This design was run with modified .lib files in place of the original ASAP7 PDK's. Gate delays, capacitances and power were changed (see the excerpt below), so these are not the results of the original ASAP7. The PDK's .lef, .gds and wire RC files are unchanged.

**config.mk**
```make
export PLATFORM = asap7
export DESIGN_NAME = game_sequencer
export DESIGN_NICKNAME = d
export VERILOG_FILES = /design/src/rtl/game_pkg.sv /design/src/rtl/pattern_loader.sv /design/src/rtl/game_sequencer.sv
export SDC_FILE = /design/constraint.sdc
export NUM_CORES = 1
export LEC_CHECK = 0
export ABC_CLOCK_PERIOD_IN_PS = 220
export BC_NLDM_LIB_FILES = /design/modified/asap7sc7p5t_AO_RVT_FF_nldm_211120.lib /design/modified/asap7sc7p5t_INVBUF_RVT_FF_nldm_220122.lib /design/modified/asap7sc7p5t_OA_RVT_FF_nldm_211120.lib /design/modified/asap7sc7p5t_SIMPLE_RVT_FF_nldm_211120.lib /design/modified/asap7sc7p5t_SEQ_RVT_FF_nldm_220123.lib
export BUFFER_PORTS_ARGS = -buffer_cell BUFx4_ASAP7_75t_R
export CAP_MARGIN = 30
export CORE_ASPECT_RATIO = 1.2
export CORE_MARGIN = 1
export CORE_UTILIZATION = 38
export CORNER = BC
export CTS_CLUSTER_DIAMETER = 15
export CTS_CLUSTER_SIZE = 10
export DETAILED_ROUTE_END_ITERATION = 6
export MAX_ROUTING_LAYER = M5
export PLACE_DENSITY = 0.62
export SETUP_SLACK_MARGIN = 2.0
export SYNTH_ARGS = -nofsm -noshare
export SYNTH_HDL_FRONTEND = slang
export SYNTH_SLANG_ARGS = --single-unit
export TNS_END_PERCENT = 100
```
**constraint.sdc**
```tcl
# times in ps, capacitances in fF
create_clock -name clock -period 220 [get_ports clock]
set_input_delay 44 -clock clock [delete_from_list [all_inputs] [get_ports clock]]
set_output_delay 44 -clock clock [all_outputs]
set_load 5 [all_outputs]
```
**src/rtl/game_pkg.sv**
```systemverilog
// Shared types and defaults for the game sequencer and its pattern loader.
// Latency: n/a (types, constants and a pure function only).
// Backpressure: n/a.
package game_pkg;

    // 3-bit shape codes; NONE and BAD are the two unused encodings.
    typedef enum logic [2:0] {
        SHAPE_NONE = 3'b000,
        SHAPE_T    = 3'b001,
        SHAPE_C    = 3'b010,
        SHAPE_O    = 3'b011,
        SHAPE_D    = 3'b100,
        SHAPE_I    = 3'b101,
        SHAPE_Z    = 3'b110,
        SHAPE_BAD  = 3'b111
    } shape_t;

    typedef enum logic [2:0] {
        IDLE  = 3'd0,
        LOAD  = 3'd1,
        PLAY  = 3'd2,
        GRADE = 3'd3,
        WON   = 3'd4,
        LOST  = 3'd5
    } state_t;

    localparam int DEFAULT_MAX_ROUNDS = 8;

    // Only the six real shapes may be stored in a slot.
    function automatic logic shape_is_valid(input shape_t s);
        return (s != SHAPE_NONE) && (s != SHAPE_BAD);
    endfunction

endpackage

```
**src/rtl/pattern_loader.sv**
```systemverilog
// Master-pattern slot register plus per-slot loaded mask.
// Latency: a write is visible on pattern/mask one cycle after enable.
// Backpressure: none; invalid shape codes are dropped silently.
module pattern_loader
    import game_pkg::*;
(
    input  logic        clk,
    input  logic        rst_n,
    input  logic        clear,
    input  logic        enable,
    input  logic [1:0]  slot,
    input  shape_t      shape,
    output logic [11:0] pattern,
    output logic [3:0]  mask
);

    logic [11:0] pattern_q, pattern_d;
    logic [3:0]  mask_q, mask_d;

    // Clear wins over a write; a valid write overwrites the slot and marks it loaded.
    always_comb begin
        pattern_d = pattern_q;
        mask_d    = mask_q;
        if (clear) begin
            pattern_d = '0;
            mask_d    = '0;
        end else if (enable && shape_is_valid(shape)) begin
            case (slot)
                2'd0:    pattern_d[2:0]   = shape;
                2'd1:    pattern_d[5:3]   = shape;
                2'd2:    pattern_d[8:6]   = shape;
                default: pattern_d[11:9]  = shape;
            endcase
            mask_d[slot] = 1'b1;
        end
    end

    // Slot and mask registers.
    always_ff @(posedge clk or negedge rst_n) begin
        if (!rst_n) begin
            pattern_q <= '0;
            mask_q    <= '0;
        end else begin
            pattern_q <= pattern_d;
            mask_q    <= mask_d;
        end
    end

    assign pattern = pattern_q;
    assign mask    = mask_q;

endmodule

```
**src/rtl/game_sequencer.sv**
```systemverilog
// Game controller: pattern loading, round play, one-cycle grading, win/lose status.
// Latency: LOAD->PLAY one edge after the mask fills; GRADE lasts exactly one cycle.
// Backpressure: none; requests outside their accepting state are ignored.
module game_sequencer
    import game_pkg::*;
#(
    parameter int MAX_ROUNDS = DEFAULT_MAX_ROUNDS
) (
    input  logic        clock,
    input  logic        reset_L,
    input  logic        startGame,
    input  logic [2:0]  loadShape,
    input  logic [1:0]  shapeLocation,
    input  logic        loadStrobe,
    input  logic        gradeIt,
    input  logic [3:0]  ZnarlyCount,
    input  logic [3:0]  ZoodCount,
    input  logic        GameWon,
    output logic [11:0] masterPattern,
    output logic        loadingShape,
    output logic        ongoingGame,
    output logic        areRoundsLeft,
    output logic        doneGrading,
    output logic [3:0]  roundNumber,
    output logic [3:0]  lastZnarly,
    output logic [3:0]  lastZood,
    output logic        gameOver,
    output logic        won
);

    localparam logic [3:0] MAX_R = 4'(MAX_ROUNDS);

    state_t     state_q, state_d;
    logic [3:0] round_q, round_d;
    logic [3:0] last_znarly_q, last_znarly_d;
    logic [3:0] last_zood_q, last_zood_d;
    logic       loader_clear;
    logic       loader_en;
    logic [3:0] slot_mask;

    pattern_loader u_loader (
        .clk     (clock),
        .rst_n   (reset_L),
        .clear   (loader_clear),
        .enable  (loader_en),
        .slot    (shapeLocation),
        .shape   (shape_t'(loadShape)),
        .pattern (masterPattern),
        .mask    (slot_mask)
    );

    // Next-state, round counter and grade-result latching.
    always_comb begin
        state_d       = state_q;
        round_d       = round_q;
        last_znarly_d = last_znarly_q;
        last_zood_d   = last_zood_q;
        loader_clear  = 1'b0;
        loader_en     = 1'b0;
        case (state_q)
            IDLE, WON, LOST: begin
                if (startGame) begin
                    state_d       = LOAD;
                    loader_clear  = 1'b1;
                    round_d       = '0;
                    last_znarly_d = '0;
                    last_zood_d   = '0;
                end
            end
            LOAD: begin
                // The mask is registered, so the exit happens on the edge after
                // the fourth distinct slot lands; a strobe on that edge still writes.
                loader_en = loadStrobe;
                if (slot_mask == 4'hF) state_d = PLAY;
            end
            PLAY: begin
                if (gradeIt) state_d = GRADE;
            end
            GRADE: begin
                last_znarly_d = ZnarlyCount;
                last_zood_d   = ZoodCount;
                round_d       = round_q + 4'd1;
                // A win on the final round must still count as a win.
                if (GameWon)               state_d = WON;
                else if (round_d == MAX_R) state_d = LOST;
                else                       state_d = PLAY;
            end
            default: state_d = IDLE;
        endcase
    end

    // State, round and result registers.
    always_ff @(posedge clock or negedge reset_L) begin
        if (!reset_L) begin
            state_q       <= IDLE;
            round_q       <= '0;
            last_znarly_q <= '0;
            last_zood_q   <= '0;
        end else begin
            state_q       <= state_d;
            round_q       <= round_d;
            last_znarly_q <= last_znarly_d;
            last_zood_q   <= last_zood_d;
        end
    end

    assign loadingShape  = (state_q == LOAD);
    assign ongoingGame   = (state_q == PLAY) || (state_q == GRADE);
    assign doneGrading   = (state_q == GRADE);
    assign gameOver      = (state_q == WON) || (state_q == LOST);
    assign won           = (state_q == WON);
    assign roundNumber   = round_q;
    assign lastZnarly    = last_znarly_q;
    assign lastZood      = last_zood_q;
    // Gated by reset so every output reads zero while reset is held.
    assign areRoundsLeft = reset_L && (round_q < MAX_R);

endmodule

```
**asap7_excerpts/config.mk**
```make
# Excerpt of asap7/config.mk
# The design's config.mk overrides what is set with ?=.
export DONT_USE_CELLS          = *x1p*_ASAP7* *xp*_ASAP7*
export DONT_USE_CELLS          += SDF* ICG*
export PLACE_DENSITY ?= 0.60
export MIN_ROUTING_LAYER       ?= M2
export MIN_CLK_ROUTING_LAYER   ?= M4
export MAX_ROUTING_LAYER       ?= M7
```
**asap7_excerpts/tech.lef**
```lef
# Excerpt of asap7/lef/asap7_tech_1x_201209.lef
LAYER M2
  TYPE ROUTING ;
  DIRECTION HORIZONTAL ;
  WIDTH 0.018 ;
  PITCH 0.045 0.036 ;
END M2
LAYER M3
  TYPE ROUTING ;
  DIRECTION VERTICAL ;
  PITCH 0.036 ;
  WIDTH 0.018 ;
END M3
LAYER M4
  TYPE ROUTING ;
  DIRECTION HORIZONTAL ;
  PITCH 0.048 ;
  WIDTH 0.024 ;
END M4
LAYER M5
  TYPE ROUTING ;
  DIRECTION VERTICAL ;
  PITCH 0.048 ;
  WIDTH 0.024 ;
END M5
LAYER M6
  TYPE ROUTING ;
  DIRECTION HORIZONTAL ;
  PITCH 0.064 ;
  WIDTH 0.032 ;
END M6
LAYER M7
  TYPE ROUTING ;
  DIRECTION VERTICAL ;
  PITCH 0.064 ;
  WIDTH 0.032 ;
  TYPE ROUTING ;
  DIRECTION VERTICAL ;
END M7
# Excerpt of asap7/lef/asap7sc7p5t_28_R_1x_220121a.lef
SITE asap7sc7p5t
  CLASS CORE ;
  SIZE 0.054 BY 0.270 ;
END asap7sc7p5t
```
**asap7_excerpts/setRC.tcl**
```tcl
# Excerpt of asap7/setRC.tcl
# Resistance in kohm and capacitance in fF, per um of wire. Final timing uses extracted values instead.
set_layer_rc -layer M2 -resistance 4.62311E-02 -capacitance 1.84542E-01
set_layer_rc -layer M3 -resistance 3.63251E-02 -capacitance 1.53955E-01
set_layer_rc -layer M4 -resistance 2.03083E-02 -capacitance 1.89434E-01
set_layer_rc -layer M5 -resistance 1.93005E-02 -capacitance 1.71593E-01
set_layer_rc -layer M6 -resistance 1.18619E-02 -capacitance 1.76146E-01
set_layer_rc -layer M7 -resistance 1.25311E-02 -capacitance 1.47030E-01
set_wire_rc -signal -resistance 3.23151E-02 -capacitance 1.73323E-01
set_wire_rc -clock -resistance 5.13971E-02 -capacitance 1.44549E-01
```
**asap7_excerpts/modified/cells.lib**
```liberty
/* modified .lib: these are not the original PDK's values */
/* An excerpt, not the whole library; the values are the modified ones that the flow read. It holds,
   for a selection of cell families, the type with the most total area after synthesis of run 1.
   Some cells of the worst setup path after layout of run 1 are included. Delay tables are given for
   some arcs of that path, cut to the rows and columns near its slews and loads. Further tables are
   examples, with their first few index points only. All files have the units and conditions of the
   first. Everything else is left out. */
/* /design/modified/asap7sc7p5t_AO_RVT_FF_nldm_211120.lib (modified) */
library (asap7sc7p5t_AO_RVT_FF_nldm_211120) {
  delay_model : table_lookup;
  capacitive_load_unit (1,ff);
  leakage_power_unit : "1pW";
  time_unit : "1ps";
  voltage_unit : "1V";
  input_threshold_pct_fall : 50;
  input_threshold_pct_rise : 50;
  nom_voltage : 0.77;
  output_threshold_pct_fall : 50;
  output_threshold_pct_rise : 50;
  slew_lower_threshold_pct_fall : 10;
  slew_lower_threshold_pct_rise : 10;
  slew_upper_threshold_pct_fall : 90;
  slew_upper_threshold_pct_rise : 90;
  lu_table_template (delay_template_7x7_x1) {
    variable_1 : input_net_transition;
    variable_2 : total_output_net_capacitance;
  }
  cell (AO22x1_ASAP7_75t_R) {
    area : 0.13122;
    leakage_power () {
      value : 135.13;
    }
    pin (Y) {
      direction : output;
      function : "(A1 * A2) + (B1 * B2)";
      max_capacitance : 46.08;
      timing () {
        related_pin : "A1";
        timing_sense : positive_unate;
        timing_type : combinational;
        cell_rise (delay_template_7x7_x1) {
          index_1 ("5, 10");
          index_2 ("0.72, 1.44");
          values ( \
            "11.2098, 13.0024", \
            "11.9044, 13.6946" \
          );
        }
      }
    }
    pin (A1) {
      direction : input;
      capacitance : 0.452482;
      rise_capacitance : 0.452482;
      fall_capacitance : 0.452227;
    }
    pin (A2) {
      direction : input;
      capacitance : 0.491691;
      rise_capacitance : 0.485655;
      fall_capacitance : 0.491691;
    }
    pin (B1) {
      direction : input;
      capacitance : 0.47904;
      rise_capacitance : 0.47904;
      fall_capacitance : 0.47338;
    }
    pin (B2) {
      direction : input;
      capacitance : 0.508081;
      rise_capacitance : 0.508081;
      fall_capacitance : 0.507452;
    }
  }
}
/* /design/modified/asap7sc7p5t_INVBUF_RVT_FF_nldm_220122.lib (modified) */
library (asap7sc7p5t_INVBUF_RVT_FF_nldm_211120) {
  lu_table_template (delay_template_7x7_x1) {
    variable_1 : input_net_transition;
    variable_2 : total_output_net_capacitance;
  }
  power_lut_template (power_template_7x7_x1) {
    variable_1 : input_transition_time;
    variable_2 : total_output_net_capacitance;
  }
  cell (BUFx2_ASAP7_75t_R) {
    area : 0.0729;
    leakage_power () {
      value : 229.624;
    }
    pin (Y) {
      direction : output;
      function : "A";
      max_capacitance : 92.16;
    }
    pin (A) {
      direction : input;
      capacitance : 0.582812;
      rise_capacitance : 0.582812;
      fall_capacitance : 0.582473;
    }
  }
  cell (BUFx4_ASAP7_75t_R) {
    area : 0.10206;
    pin (Y) {
      direction : output;
      function : "A";
      max_capacitance : 184.32;
      timing () {
        related_pin : "A";
        timing_sense : positive_unate;
        timing_type : combinational;
        cell_rise (delay_template_7x7_x1) {
          index_1 ("10, 20, 40, 80");
          index_2 ("2.88, 5.76, 11.52");
          values ( \
            "14.0349, 16.0014, 19.2692", \
            "16.2788, 18.1832, 21.4126", \
            "20.0076, 21.9427, 25.2014", \
            "25.0382, 27.0814, 30.4305" \
          );
        }
      }
    }
    pin (A) {
      direction : input;
      capacitance : 0.587786;
      rise_capacitance : 0.587786;
      fall_capacitance : 0.587304;
    }
  }
  cell (INVx1_ASAP7_75t_R) {
    area : 0.04374;
    leakage_power () {
      value : 63.6016;
    }
    pin (Y) {
      direction : output;
      function : "!A";
      max_capacitance : 46.08;
      timing () {
        related_pin : "A";
        timing_sense : negative_unate;
        timing_type : combinational;
        cell_rise (delay_template_7x7_x1) {
          index_1 ("20, 40, 80");
          index_2 ("2.88, 5.76");
          values ( \
            "10.9305, 16.101", \
            "14.5797, 20.8138", \
            "19.6255, 28.0182" \
          );
        }
      }
      internal_power () {
        related_pin : "A";
        rise_power (power_template_7x7_x1) {
          index_1 ("5, 10");
          index_2 ("0.72, 1.44, 2.88");
          values ( \
            "0.167042, 0.172038, 0.176137", \
            "0.160833, 0.163839, 0.166883" \
          );
        }
      }
    }
    pin (A) {
      direction : input;
      capacitance : 0.74525;
      rise_capacitance : 0.745209;
      fall_capacitance : 0.74525;
    }
  }
}
/* /design/modified/asap7sc7p5t_OA_RVT_FF_nldm_211120.lib (modified) */
library (asap7sc7p5t_OA_RVT_FF_nldm_211120) {
  lu_table_template (delay_template_7x7_x1) {
    variable_1 : input_net_transition;
    variable_2 : total_output_net_capacitance;
  }
  power_lut_template (power_template_7x7_x1) {
    variable_1 : input_transition_time;
    variable_2 : total_output_net_capacitance;
  }
  cell (OA211x2_ASAP7_75t_R) {
    area : 0.11664;
    leakage_power () {
      value : 299.945;
    }
    pin (Y) {
      direction : output;
      function : "(A1 * B * C) + (A2 * B * C)";
      max_capacitance : 92.16;
      timing () {
        related_pin : "A1";
        timing_sense : positive_unate;
        timing_type : combinational;
        cell_rise (delay_template_7x7_x1) {
          index_1 ("5, 10, 20");
          index_2 ("1.44, 2.88, 5.76");
          values ( \
            "11.4218, 13.1237, 15.9345", \
            "12.2594, 13.9048, 16.7292", \
            "13.8721, 15.5575, 18.3712" \
          );
        }
      }
      internal_power () {
        related_pin : "C";
        when : "(!A1 * A2 * B)";
        rise_power (power_template_7x7_x1) {
          index_1 ("5, 10");
          index_2 ("1.44, 2.88");
          values ( \
            "0.195916, 0.201037", \
            "0.194099, 0.199047" \
          );
        }
      }
    }
    pin (A1) {
      direction : input;
      capacitance : 0.660223;
      rise_capacitance : 0.6547;
      fall_capacitance : 0.660223;
    }
    pin (A2) {
      direction : input;
      capacitance : 0.695911;
      rise_capacitance : 0.695482;
      fall_capacitance : 0.695911;
    }
    pin (B) {
      direction : input;
      capacitance : 0.533161;
      rise_capacitance : 0.533161;
      fall_capacitance : 0.524955;
    }
    pin (C) {
      direction : input;
      capacitance : 0.545658;
      rise_capacitance : 0.545658;
      fall_capacitance : 0.535753;
    }
  }
}
/* /design/modified/asap7sc7p5t_SIMPLE_RVT_FF_nldm_211120.lib (modified) */
library (asap7sc7p5t_SIMPLE_RVT_FF_nldm_250407) {
  lu_table_template (delay_template_7x7) {
    variable_1 : input_net_transition;
    variable_2 : total_output_net_capacitance;
  }
  cell (AND2x2_ASAP7_75t_R) {
    area : 0.08748;
    cell_leakage_power : 176.382;
    leakage_power () {
      value : 176.382;
    }
    pin (Y) {
      direction : output;
      function : "(A * B)";
      max_capacitance : 92.16;
    }
    pin (A) {
      direction : input;
      capacitance : 0.786083;
      rise_capacitance : 0.786083;
      fall_capacitance : 0.770388;
    }
    pin (B) {
      direction : input;
      capacitance : 0.802045;
      rise_capacitance : 0.800833;
      fall_capacitance : 0.802045;
    }
  }
  cell (AND3x1_ASAP7_75t_R) {
    area : 0.08748;
    pin (Y) {
      direction : output;
      function : "(A * B * C)";
      max_capacitance : 46.08;
      timing () {
        related_pin : "A";
        timing_sense : positive_unate;
        timing_type : combinational;
        cell_rise (delay_template_7x7) {
          index_1 ("20, 40");
          index_2 ("5.76, 11.52");
          values ( \
            "24.0883, 34.6293", \
            "26.6525, 37.2374" \
          );
        }
      }
    }
    pin (A) {
      direction : input;
      capacitance : 0.908118;
      rise_capacitance : 0.906867;
      fall_capacitance : 0.908118;
    }
    pin (B) {
      direction : input;
      capacitance : 0.851301;
      rise_capacitance : 0.851301;
      fall_capacitance : 0.835774;
    }
    pin (C) {
      direction : input;
      capacitance : 0.89713;
      rise_capacitance : 0.89713;
      fall_capacitance : 0.880534;
    }
  }
  cell (NAND2x1_ASAP7_75t_R) {
    area : 0.08748;
    cell_leakage_power : 186.938;
    leakage_power () {
      value : 186.938;
    }
    pin (Y) {
      direction : output;
      function : "(!A) + (!B)";
      max_capacitance : 46.08;
      timing () {
        related_pin : "A";
        timing_sense : negative_unate;
        timing_type : combinational;
        cell_rise (delay_template_7x7) {
          index_1 ("5, 10, 20");
          index_2 ("0.72, 1.44");
          values ( \
            "5.73866, 7.22033", \
            "6.95155, 8.44207", \
            "9.09778, 10.8713" \
          );
        }
      }
    }
    pin (A) {
      direction : input;
      capacitance : 1.24083;
      rise_capacitance : 1.24083;
      fall_capacitance : 1.20211;
    }
    pin (B) {
      direction : input;
      capacitance : 1.24263;
      rise_capacitance : 1.24078;
      fall_capacitance : 1.24263;
    }
  }
  cell (NOR2x1_ASAP7_75t_R) {
    area : 0.08748;
    cell_leakage_power : 60.0935;
    leakage_power () {
      value : 60.0935;
    }
    pin (Y) {
      direction : output;
      function : "(!A * !B)";
      max_capacitance : 46.08;
      timing () {
        related_pin : "A";
        timing_sense : negative_unate;
        timing_type : combinational;
        cell_rise (delay_template_7x7) {
          index_1 ("5, 10, 20");
          index_2 ("0.72, 1.44, 2.88");
          values ( \
            "5.83477, 7.45926, 10.6366", \
            "6.88282, 8.55916, 11.7524", \
            "8.23304, 10.2317, 13.7799" \
          );
        }
      }
    }
    pin (A) {
      direction : input;
      capacitance : 1.30733;
      rise_capacitance : 1.2633;
      fall_capacitance : 1.30733;
    }
    pin (B) {
      direction : input;
      capacitance : 1.32503;
      rise_capacitance : 1.32503;
      fall_capacitance : 1.32268;
    }
  }
  cell (OR4x1_ASAP7_75t_R) {
    area : 0.10206;
    cell_leakage_power : 176.188;
    leakage_power () {
      value : 176.188;
    }
    pin (Y) {
      direction : output;
      function : "(A) + (B) + (C) + (D)";
      max_capacitance : 46.08;
      timing () {
        related_pin : "A";
        timing_sense : positive_unate;
        timing_type : combinational;
        cell_rise (delay_template_7x7) {
          index_1 ("5, 10");
          index_2 ("0.72, 1.44, 2.88");
          values ( \
            "7.35044, 8.86811, 11.7144", \
            "8.40069, 9.92019, 12.7748" \
          );
        }
      }
    }
    pin (A) {
      direction : input;
      capacitance : 0.945979;
      rise_capacitance : 0.945979;
      fall_capacitance : 0.943747;
    }
    pin (B) {
      direction : input;
      capacitance : 0.883649;
      rise_capacitance : 0.867087;
      fall_capacitance : 0.883649;
    }
    pin (C) {
      direction : input;
      capacitance : 0.881761;
      rise_capacitance : 0.863519;
      fall_capacitance : 0.881761;
    }
    pin (D) {
      direction : input;
      capacitance : 0.907838;
      rise_capacitance : 0.888005;
      fall_capacitance : 0.907838;
    }
  }
  cell (TIEHIx1_ASAP7_75t_R) {
    area : 0.04374;
    cell_leakage_power : 1.86807;
    leakage_power () {
      value : 1.86807;
    }
    pin (H) {
      direction : output;
      function : "1";
    }
  }
}
/* /design/modified/asap7sc7p5t_SEQ_RVT_FF_nldm_220123.lib (modified) */
library (asap7sc7p5t_SEQ_RVT_FF_nldm_220123) {
  lu_table_template (delay_template_7x7) {
    variable_1 : input_net_transition;
    variable_2 : total_output_net_capacitance;
  }
  power_lut_template (passive_power_template_7x1) {
    variable_1 : input_transition_time;
  }
  cell (DFFASRHQNx1_ASAP7_75t_R) {
    area : 0.37908;
    leakage_power () {
      value : 318.421;
    }
    pin (QN) {
      direction : output;
      function : "IQN";
      max_capacitance : 46.08;
      timing () {
        related_pin : "CLK";
        timing_sense : non_unate;
        timing_type : rising_edge;
        cell_fall (delay_template_7x7) {
          index_1 ("10, 20");
          index_2 ("11.52, 23.04, 46.08");
          values ( \
            "43.3415, 59.6897, 91.299", \
            "44.9949, 61.3399, 92.9297" \
          );
        }
      }
    }
    pin (CLK) {
      direction : input;
      capacitance : 0.548436;
      rise_capacitance : 0.548436;
      fall_capacitance : 0.548224;
      internal_power () {
        when : "(!D * !RESETN * !SETN * !QN)";
        rise_power (passive_power_template_7x1) {
          index_1 ("5, 10, 20");
          values ( \
            "0.250875, 0.247245, 0.243729" \
          );
        }
      }
    }
    pin (D) {
      direction : input;
      capacitance : 0.679538;
      rise_capacitance : 0.679538;
      fall_capacitance : 0.676357;
    }
    pin (RESETN) {
      direction : input;
      capacitance : 0.875171;
      rise_capacitance : 0.875171;
      fall_capacitance : 0.87233;
    }
    pin (SETN) {
      direction : input;
      capacitance : 1.26926;
      rise_capacitance : 1.2667;
      fall_capacitance : 1.26926;
    }
    ff (IQN,IQNN) {
      clear : "!SETN";
      clocked_on : "CLK";
      next_state : "!D";
      preset : "!RESETN";
    }
  }
}
```
# results with the modified .lib
---- Use of the excerpt's cells after synthesis of run 1 ----
cells by type
  cell                           count  area (um^2)
  DFFASRHQNx1                    31     11.751
  OA211x2                        14     1.633
  INVx1                          35     1.531
  AO22x1                         10     1.312
  AND2x2                         6      0.525
  OR4x1                          5      0.510
  AND3x1                         5      0.437
  NAND2x1                        5      0.437
  NOR2x1                         4      0.350
  BUFx2                          4      0.292
  TIEHIx1                        1      0.044
  types not in the excerpt (17)  43     4.768
  all cells                      163    23.590

---- Slew, load and delay along the final worst setup path of run 1 ----
Loads are pin plus wire capacitance. Wire resistance can move a delay away from a plain table lookup.
start of the path
  kind .................................... flip-flop to output port
  clock arrival at the launching flip-flop .. 26.4 ps
arcs
  cell         pins       transitions   input wire delay (ps)  input transition (ps)  output load (fF)  arc delay (ps)
  DFFASRHQNx1  CLK to QN  rise to fall  0.0                    17.7                   13.47             46.0
  INVx1        A to Y     fall to rise  2.5                    48.9                   4.46              19.2
  AND3x1       A to Y     rise to rise  0.3                    26.1                   8.12              28.7
  BUFx4        A to Y     rise to rise  1.2                    37.8                   5.20              20.9
end of the path
  arrival ................................. 145.9 ps
  required time ........................... 176.0 ps
  path slack .............................. 30.1 ps

# results with the modified .lib
==> results of run 1 <==
[kinds of logic (layout without fill, tap and decap cells)]
group | after synthesis | count (layout) | synth area share, %
flip-flops | 31 | 31 | 49.81
AND/OR/NAND/NOR | 38 | 38 | 16.01
AO/OA/AOI/OAI | 50 | 50 | 24.66
buffers and inverters | 43 | 92 | 9.333
other | 1 | 31 | 0.1854
[power breakdown]
| part | switching (mW) | internal (mW) |
|---|---|---|
| Combinational | 0.384 | 0.313 |
| Clock | 0.0805 | 0.0466 |
| Sequential | 0.0912 | 0.248 |
| Total | 0.555 | 0.607 |
[state kept, by name, summed over array words and instances (netlist names)]
| name | count |
|---|---|
| lastZnarly | 4 |
| lastZood | 4 |
| roundNumber | 4 |
| state_q | 3 |
| u_loader.mask | 4 |
| u_loader.pattern | 12 |
[final cells by class]
class                           instances  area [sq um]  share of cell area, %
Inverter                               36         1.589                  5.028
Timing Repair Buffer                   48         4.899                  15.50
Tie cell                               31         1.356                  4.290
Clock inverter                          2        0.1312                 0.4151
Tap cell                               62         1.808                  5.720
Clock buffer                            6        0.4811                  1.522
Multi-Input combinational cell         88         9.594                  30.35
Sequential cell                        31         11.75                  37.18
[metal layers]
layer  part of all wire (%)  global-route usage (%)  vias to the layer above
M7                        0                       -                        -
M1                        -                       -                      683
M2                       38                   12.71                      939
M6                        0                       -                        0
M3                       49                   12.39                       98
M5                      3.7                   2.242                        0
M4                      9.3                   2.597                       23
[worst min-delay path by stage]
stage / startpoint / to / slack, ps / cells after the start
final: u_loader.mask[2] / u_loader.mask[2] / 24 / 1
after global routing: u_loader.mask[2] / u_loader.mask[2] / 25 / 1
after CTS: u_loader.mask[2] / u_loader.mask[2] / 24 / 1
after detailed placement: u_loader.mask[2] / u_loader.mask[2] / 24 / 1
after global placement: u_loader.mask[2] / u_loader.mask[2] / 24 / 1
after floorplan: u_loader.mask[0] / u_loader.mask[0] / 23 / 1
[cells in the final DEF (no fill, tap or decap)]
| cell | instances |
|---|---|
| BUFx4 | 48 |
| INVx1 | 35 |
| DFFASRHQNx1 | 31 |
| TIEHIx1 | 31 |
| OA211x2 | 14 |
| AO21x1 | 14 |
| AO22x1 | 10 |
| AND2x2 | 6 |
| AND3x1 | 5 |
| NAND2x1 | 5 |
| OR4x1 | 5 |
| BUFx2 | 5 |
| NOR2x1 | 4 |
| AOI21x1 | 4 |
| OR3x1 | 3 |
| AND5x1 | 3 |
| OA21x2 | 3 |
| INVx2 | 2 |
| NOR3x1 | 2 |
| OA31x2 | 2 |
| AND4x1 | 2 |
| OR2x6 | 1 |
| OR2x2 | 1 |
| AOI211x1 | 1 |
| OR5x1 | 1 |
| AOI22x1 | 1 |
| OAI21x1 | 1 |
| INVx3 | 1 |
| BUFx4f | 1 |
[stage by stage]
step	std cells	setup WS [ps]
after global routing	304	24.34
after floorplan	193	93.67
final	304	30.14
after detailed placement	296	60.87
after CTS	304	30.76
after global placement	296	60.57
==> results.md, run 1 <==
* Final hold slack at 24.11 ps
* Post-layout min period at 189.9 ps
* RR Endpoint: lastZnarly[1]
* Post-route ant nets at 0
* Layout area overhead at 33.99%
* Clock tree buffer depth at 2
* Vias in the first global route at approximately 1.6k
* Share of cells above drive strength 1 at 34.71%
* Final setup violating endpoints at 0
* CP required at between 150 and 200 ps
* R2R depth at 4
* Crit path max fanout at 15
* Ys flop type: DFFASRHQNx1
* Max-cap violations at 0
* Antenna cells at 0
* Grt total ovfl at 0
* Rows at 31
* M2 Wirelength at ~170 um
* Slowest cell on crit path: DFFASRHQNx1
* RSZ-0062 raised after global routing: false
* Cts hold-fix bufs at 0
* R2r startpoint: state_q[1]
* Die area at between 90 and 100 sq um
* Post-CTS sizing at 0
* Clock Pin Slew Worst Setup and Hold Paths at 18 ps
* CTS tree: built
* Worst setup path class: reg2out
* Number of fill cells in the layout at roughly 350
* Routed wl M4 at 43 um
* Buf/Inv on CP at 2
* Post-DP HPWL at between 300 and 400 um
* Levels on crit path at 3
* Largest net degree at the start of global routing at 33
* PwrDens at between 30000 and 40000 mW/mm^2
* Drt first-iter violations at 22
* Nets at 260
* Total power at ~1.2 mW
* Clock root cell: BUFx2
* Asr flop ratio synth at 100.0%
* Clock Sinks at 31
* Count leader, synth: INVx1
* WP data arrival at between 100 and 150 ps
* CP Capture Type: output port
* DRC viols at 0
* Seq/Total Area, Yosys at between 40 and 50%
* CP Launch Point: state_q[1]
* Starting density of the core at about two fifths
* Total Wirelength at roughly 460 um
* Num CTS Buffers at 5
* Die Y at 10.63 um
* Mapped Area at ~24 sq um
* I/O pin total at 49
* Post-CTS setup buffers at 0
* First-pass GRT wire length at 751 um
* Worst rel slew slack at between 80% and 90%
* Final period utilization at between 80% and 90%
* Routed wl M3 at around 230 um
* Setup TNS at 0 ps
* Register-to-register setup slack at 72 ps
* Status: finished clean
* Critical Path Sink: doneGrading
* Most common library cells after synthesis: INVx1, DFFASRHQNx1, AO21x1, OA211x2, AO22x1
* HP Class: reg2reg
* Routed vias at between 1.5k and 2k
* DR vias/cell at 5.734
* Synth cell types at 28
* Slew at the pin with the worst max-slew slack at 57.69 ps
* H-tree Lvls at 2
* Area leader, netlist: DFFASRHQNx1
* Core area at just under 60 sq um
* DRT Pass-1 Iters at 2
* Maximum VDD drop at approximately 6400 uV
* Crit-path leading delay family: flip-flops
* Mapped Cells at ~160
* Placement Cell Area at 31.00 sq um
* Final core occ at 52.98%
* Yosys warning total at 1
* Non-Filler Cell Area, Final at between 30 and 40 sq um
* Slowest stage delay, CP at between 40 and 50 ps
* Seq cells post-synth at 31
* Die Span X at 9.192 um
* Leakage power at between 30 and 40 nW
* Ordered list of cells on the worst path: INVx1 > AND3x1 > BUFx4
* Ranking of synthesized cells by area: DFFASRHQNx1, OA211x2, INVx1
* # port buffers at 48
* Avg Synthesized Cell Area at 0.1447 sq um
* CP startpoint kind: register
* Max Fclk at about 5300 MHz
* Hold Fails Final Rpt at 0
* Clock latency on the worst-skew pair at between 20 and 30 ps
* Worst-case clock skew at 2.085 ps
* GR Util All Layers at 7.983%
* Yosys top cell area share at 49.81%
* Slew Viols, Final at 0
* Routability cong. at 0.5317
* Drt wl/cell at ~1.5 um
(Power assumes the default switching activity.)
==> run 2: changes to the inputs <==
--- a/config.mk
+++ b/config.mk
@@ -8,16 +8,15 @@
 export ABC_CLOCK_PERIOD_IN_PS = 220
 export BC_NLDM_LIB_FILES = /design/modified/asap7sc7p5t_AO_RVT_FF_nldm_211120.lib /design/modified/asap7sc7p5t_INVBUF_RVT_FF_nldm_220122.lib /design/modified/asap7sc7p5t_OA_RVT_FF_nldm_211120.lib /design/modified/asap7sc7p5t_SIMPLE_RVT_FF_nldm_211120.lib /design/modified/asap7sc7p5t_SEQ_RVT_FF_nldm_220123.lib
 export BUFFER_PORTS_ARGS = -buffer_cell BUFx4_ASAP7_75t_R
-export CAP_MARGIN = 30
 export CORE_ASPECT_RATIO = 1.2
 export CORE_MARGIN = 1
-export CORE_UTILIZATION = 38
+export CORE_UTILIZATION = 40
 export CORNER = BC
 export CTS_CLUSTER_DIAMETER = 15
 export CTS_CLUSTER_SIZE = 10
 export DETAILED_ROUTE_END_ITERATION = 6
 export MAX_ROUTING_LAYER = M5
-export PLACE_DENSITY = 0.62
+export PLACE_DENSITY = 0.64
 export SETUP_SLACK_MARGIN = 2.0
 export SYNTH_ARGS = -nofsm -noshare
 export SYNTH_HDL_FRONTEND = slang
# results with the modified .lib
==> run 2 against run 1 <==
  * Largest cell class unchanged
  * First-iteration DRC count is 150% higher
  * Die area is 4.0% lower
  * Sequential share of layout area is 0.069 points higher
  * Non-clock buffer count stayed put
  * Flip-flop and latch count stayed put
  * Critical path type unchanged
  * Worst hold slack worse by 0.14 ps
  * Sequential power hardly changed
  * Maximum frequency is 0.34% higher
  * Via count is 0.98% higher
==> results.md, run 2 (synthesized netlist as in run 1, its figures left out) <==
* Drt first-iter violations at 54 (+150%)
* Share of cells above drive strength 1 at 34.71% (unchanged)
* H-tree Lvls at 2 (unchanged)
* CTS tree: built
* Core area at 56.42 sq um (-5.4%)
* Starting density of the core at 41.81% (+2.3 points)
* Vias in the first global route at 1668 (+3.2%)
* CP startpoint kind: register
* Leakage power at 31.73 nW (unchanged)
* Most frequent cells in the layout: BUFx4, INVx1, DFFASRHQNx1, TIEHIx1
* Grt total ovfl at 0 (unchanged)
* Max reg flops at 12 (unchanged)
* Slowest stage delay, CP at 45 ps (about the same)
* Post-route ant nets at 0 (unchanged)
* Crit path max fanout at 15 (unchanged)
* Final period utilization at 86.01% (-0.29 points)
* Clock tree buffer depth at 2 (unchanged)
* DRC viols at 0 (unchanged)
* Routed vias at 1760 (+0.98%)
* Max-cap violations at 0 (unchanged)
* Clock Pin Slew Worst Setup and Hold Paths at 17 ps (about the same)
* Comb pwr share at 59.9% (about the same)
* Die Y at 10.41 um (-2.1%)
* Post-CTS setup buffers at 0 (unchanged)
* Final core occ at 55.92% (+2.9 points)
* Hold Fails Final Rpt at 0 (unchanged)
* Commonest non-fill, non-tap cell in the layout: BUFx4
* Worst setup path class: reg2out
* DRT Pass-1 Iters at 2 (unchanged)
* Worst rel slew slack at 82.23% (+0.26 points)
* Post-CTS sizing at 0 (unchanged)
* Routability cong. at 0.5452 (+2.5%)
* Max Fclk at 5285 MHz (+0.34%)
* HP Class: reg2reg
* Clock root cell: BUFx2
* Post-layout min period at 189.2 ps (-0.6375 ps)
* I/O pin total at 49 (unchanged)
* Die area at 93.81 sq um (-4.0%)
* Worst-case clock skew at 2.487 ps (+0.4021 ps)
* Drt wl/cell at 1.553 um (+2.2%)
* Clock Sinks at 31 (unchanged)
* Slew at the pin with the worst max-slew slack at 56.86 ps (-0.8291 ps)
* Status: finished clean
* Post-DP HPWL at 357.5 um (+0.14%)
* Sequential share of power at 29.1% (about the same)
* Die Span X at 9.010 um (-2.0%)
* DR vias/cell at 5.828 (+1.6%)
* WP data arrival at 145 ps (about the same)
* Layout area overhead at 33.75%
* Slew Viols, Final at 0 (unchanged)
* Slowest cell on crit path: DFFASRHQNx1
* Nets at 260 (unchanged)
* PwrDens at 36940 mW/mm^2 (+0.42%)
* CP Capture Type: output port
* CP required at 176 ps (about the same)
* Rows at 30 (-3.2%)
* Num CTS Buffers at 5 (unchanged)
* Clock latency on the worst-skew pair at 27 ps (about the same)
* # port buffers at 48 (unchanged)
* RSZ-0062 raised after global routing: false
* Setup TNS at 0 ps (unchanged)
* Clock group share of total power at 11.0% (about the same)
* Ordered list of cells on the worst path: INVx1 > AND3x1 > BUFx4
* Maximum VDD drop at 5619 uV (-12%)
* Internal Power at 607.3 uW (about the same)
* GR Util All Layers at 8.587% (+0.60 points)
* Antenna cells at 0 (unchanged)
* Cts hold-fix bufs at 0 (unchanged)
* Total Wirelength at 469 um (+1.5%)
* Switching Power at 558.0 uW (+0.49%)
* Final setup violating endpoints at 0 (unchanged)
* Largest net degree at the start of global routing at 33 (unchanged)
* Net Sw Frac at 47.88% (+0.12 points)
* First-pass GRT wire length at 780 um (+3.9%)
==> run 2: cell counts in the layout (fill, tap and decap cells not counted) <==
No cell type changed its count.
==> run 2: final timing paths <==
| kind | start | to | slack (ps) | cells past startpoint |
|---|---|---|---|---|
| setup / recovery | state_q[1] | doneGrading | 31 | 3 |
| hold / removal | u_loader.mask[0] | u_loader.mask[0] | 24 | 1 |
| setup reg to reg | state_q[1] | lastZnarly[0] | 72 | 4 |
| hold reg to reg | u_loader.mask[0] | u_loader.mask[0] | 24 | 1 |
| max in group asynchronous | reset_L | state_q[0] | 176 | 1 |
| min in group asynchronous | reset_L | u_loader.pattern[7] | 27 | 1 |
==> run 2: power groups by stage <==
stage | Sequential (mW) | Combinational [mW] | Clock (mW)
after floorplan | 0.303 | 0.549 | 0
final | 0.339 | 0.698 | 0.129
after global placement | 0.343 | 0.700 | 0
after global routing | 0.346 | 0.729 | 0.137
after CTS | 0.340 | 0.705 | 0.132
after detailed placement | 0.344 | 0.703 | 0
==> run 2: layer usage <==
| metal | track usage (%) | routed length, um |
|---|---|---|
| M2 | 14.61 | 182 |
| M3 | 13.08 | 233 |
| M4 | 2.568 | 38 |
| M5 | 2.020 | 14 |
| M6 | - | 0 |
| M7 | - | 0 |
==> run 2: metrics by stage <==
step	power, mW	area, sq um	worst slack (ps)	hold slack, ps	cells
after global placement	1.043	30.94	60.86	23.75	294
final	1.165	31.55	30.78	23.97	302
after global routing	1.211	31.55	24.12	24.56	302
after detailed placement	1.047	30.94	60.43	24.00	294
after CTS	1.177	31.55	29.96	23.99	302
after floorplan	0.8516	24.90	93.67	22.90	193
==> run 2: cell type report <==
type                    count  area [sq um]
repair buffers             48         4.899
clock inverters             2        0.1312
fillers                   352         24.87
flip-flops and latches     31         11.75
multi-input cells          88         9.594
clock buffers               6        0.4811
tie cells                  31         1.356
inverters                  36         1.589
well taps                  60         1.750
==> run 2: worst max-delay path, delay by kind of cell (launching register included) <==
| kind | cells | cell delay (ps) |
|---|---|---|
| flip-flops | 1 | 45 |
| AND/OR/NAND/NOR | 1 | 29 |
| buffers and inverters | 2 | 40 |
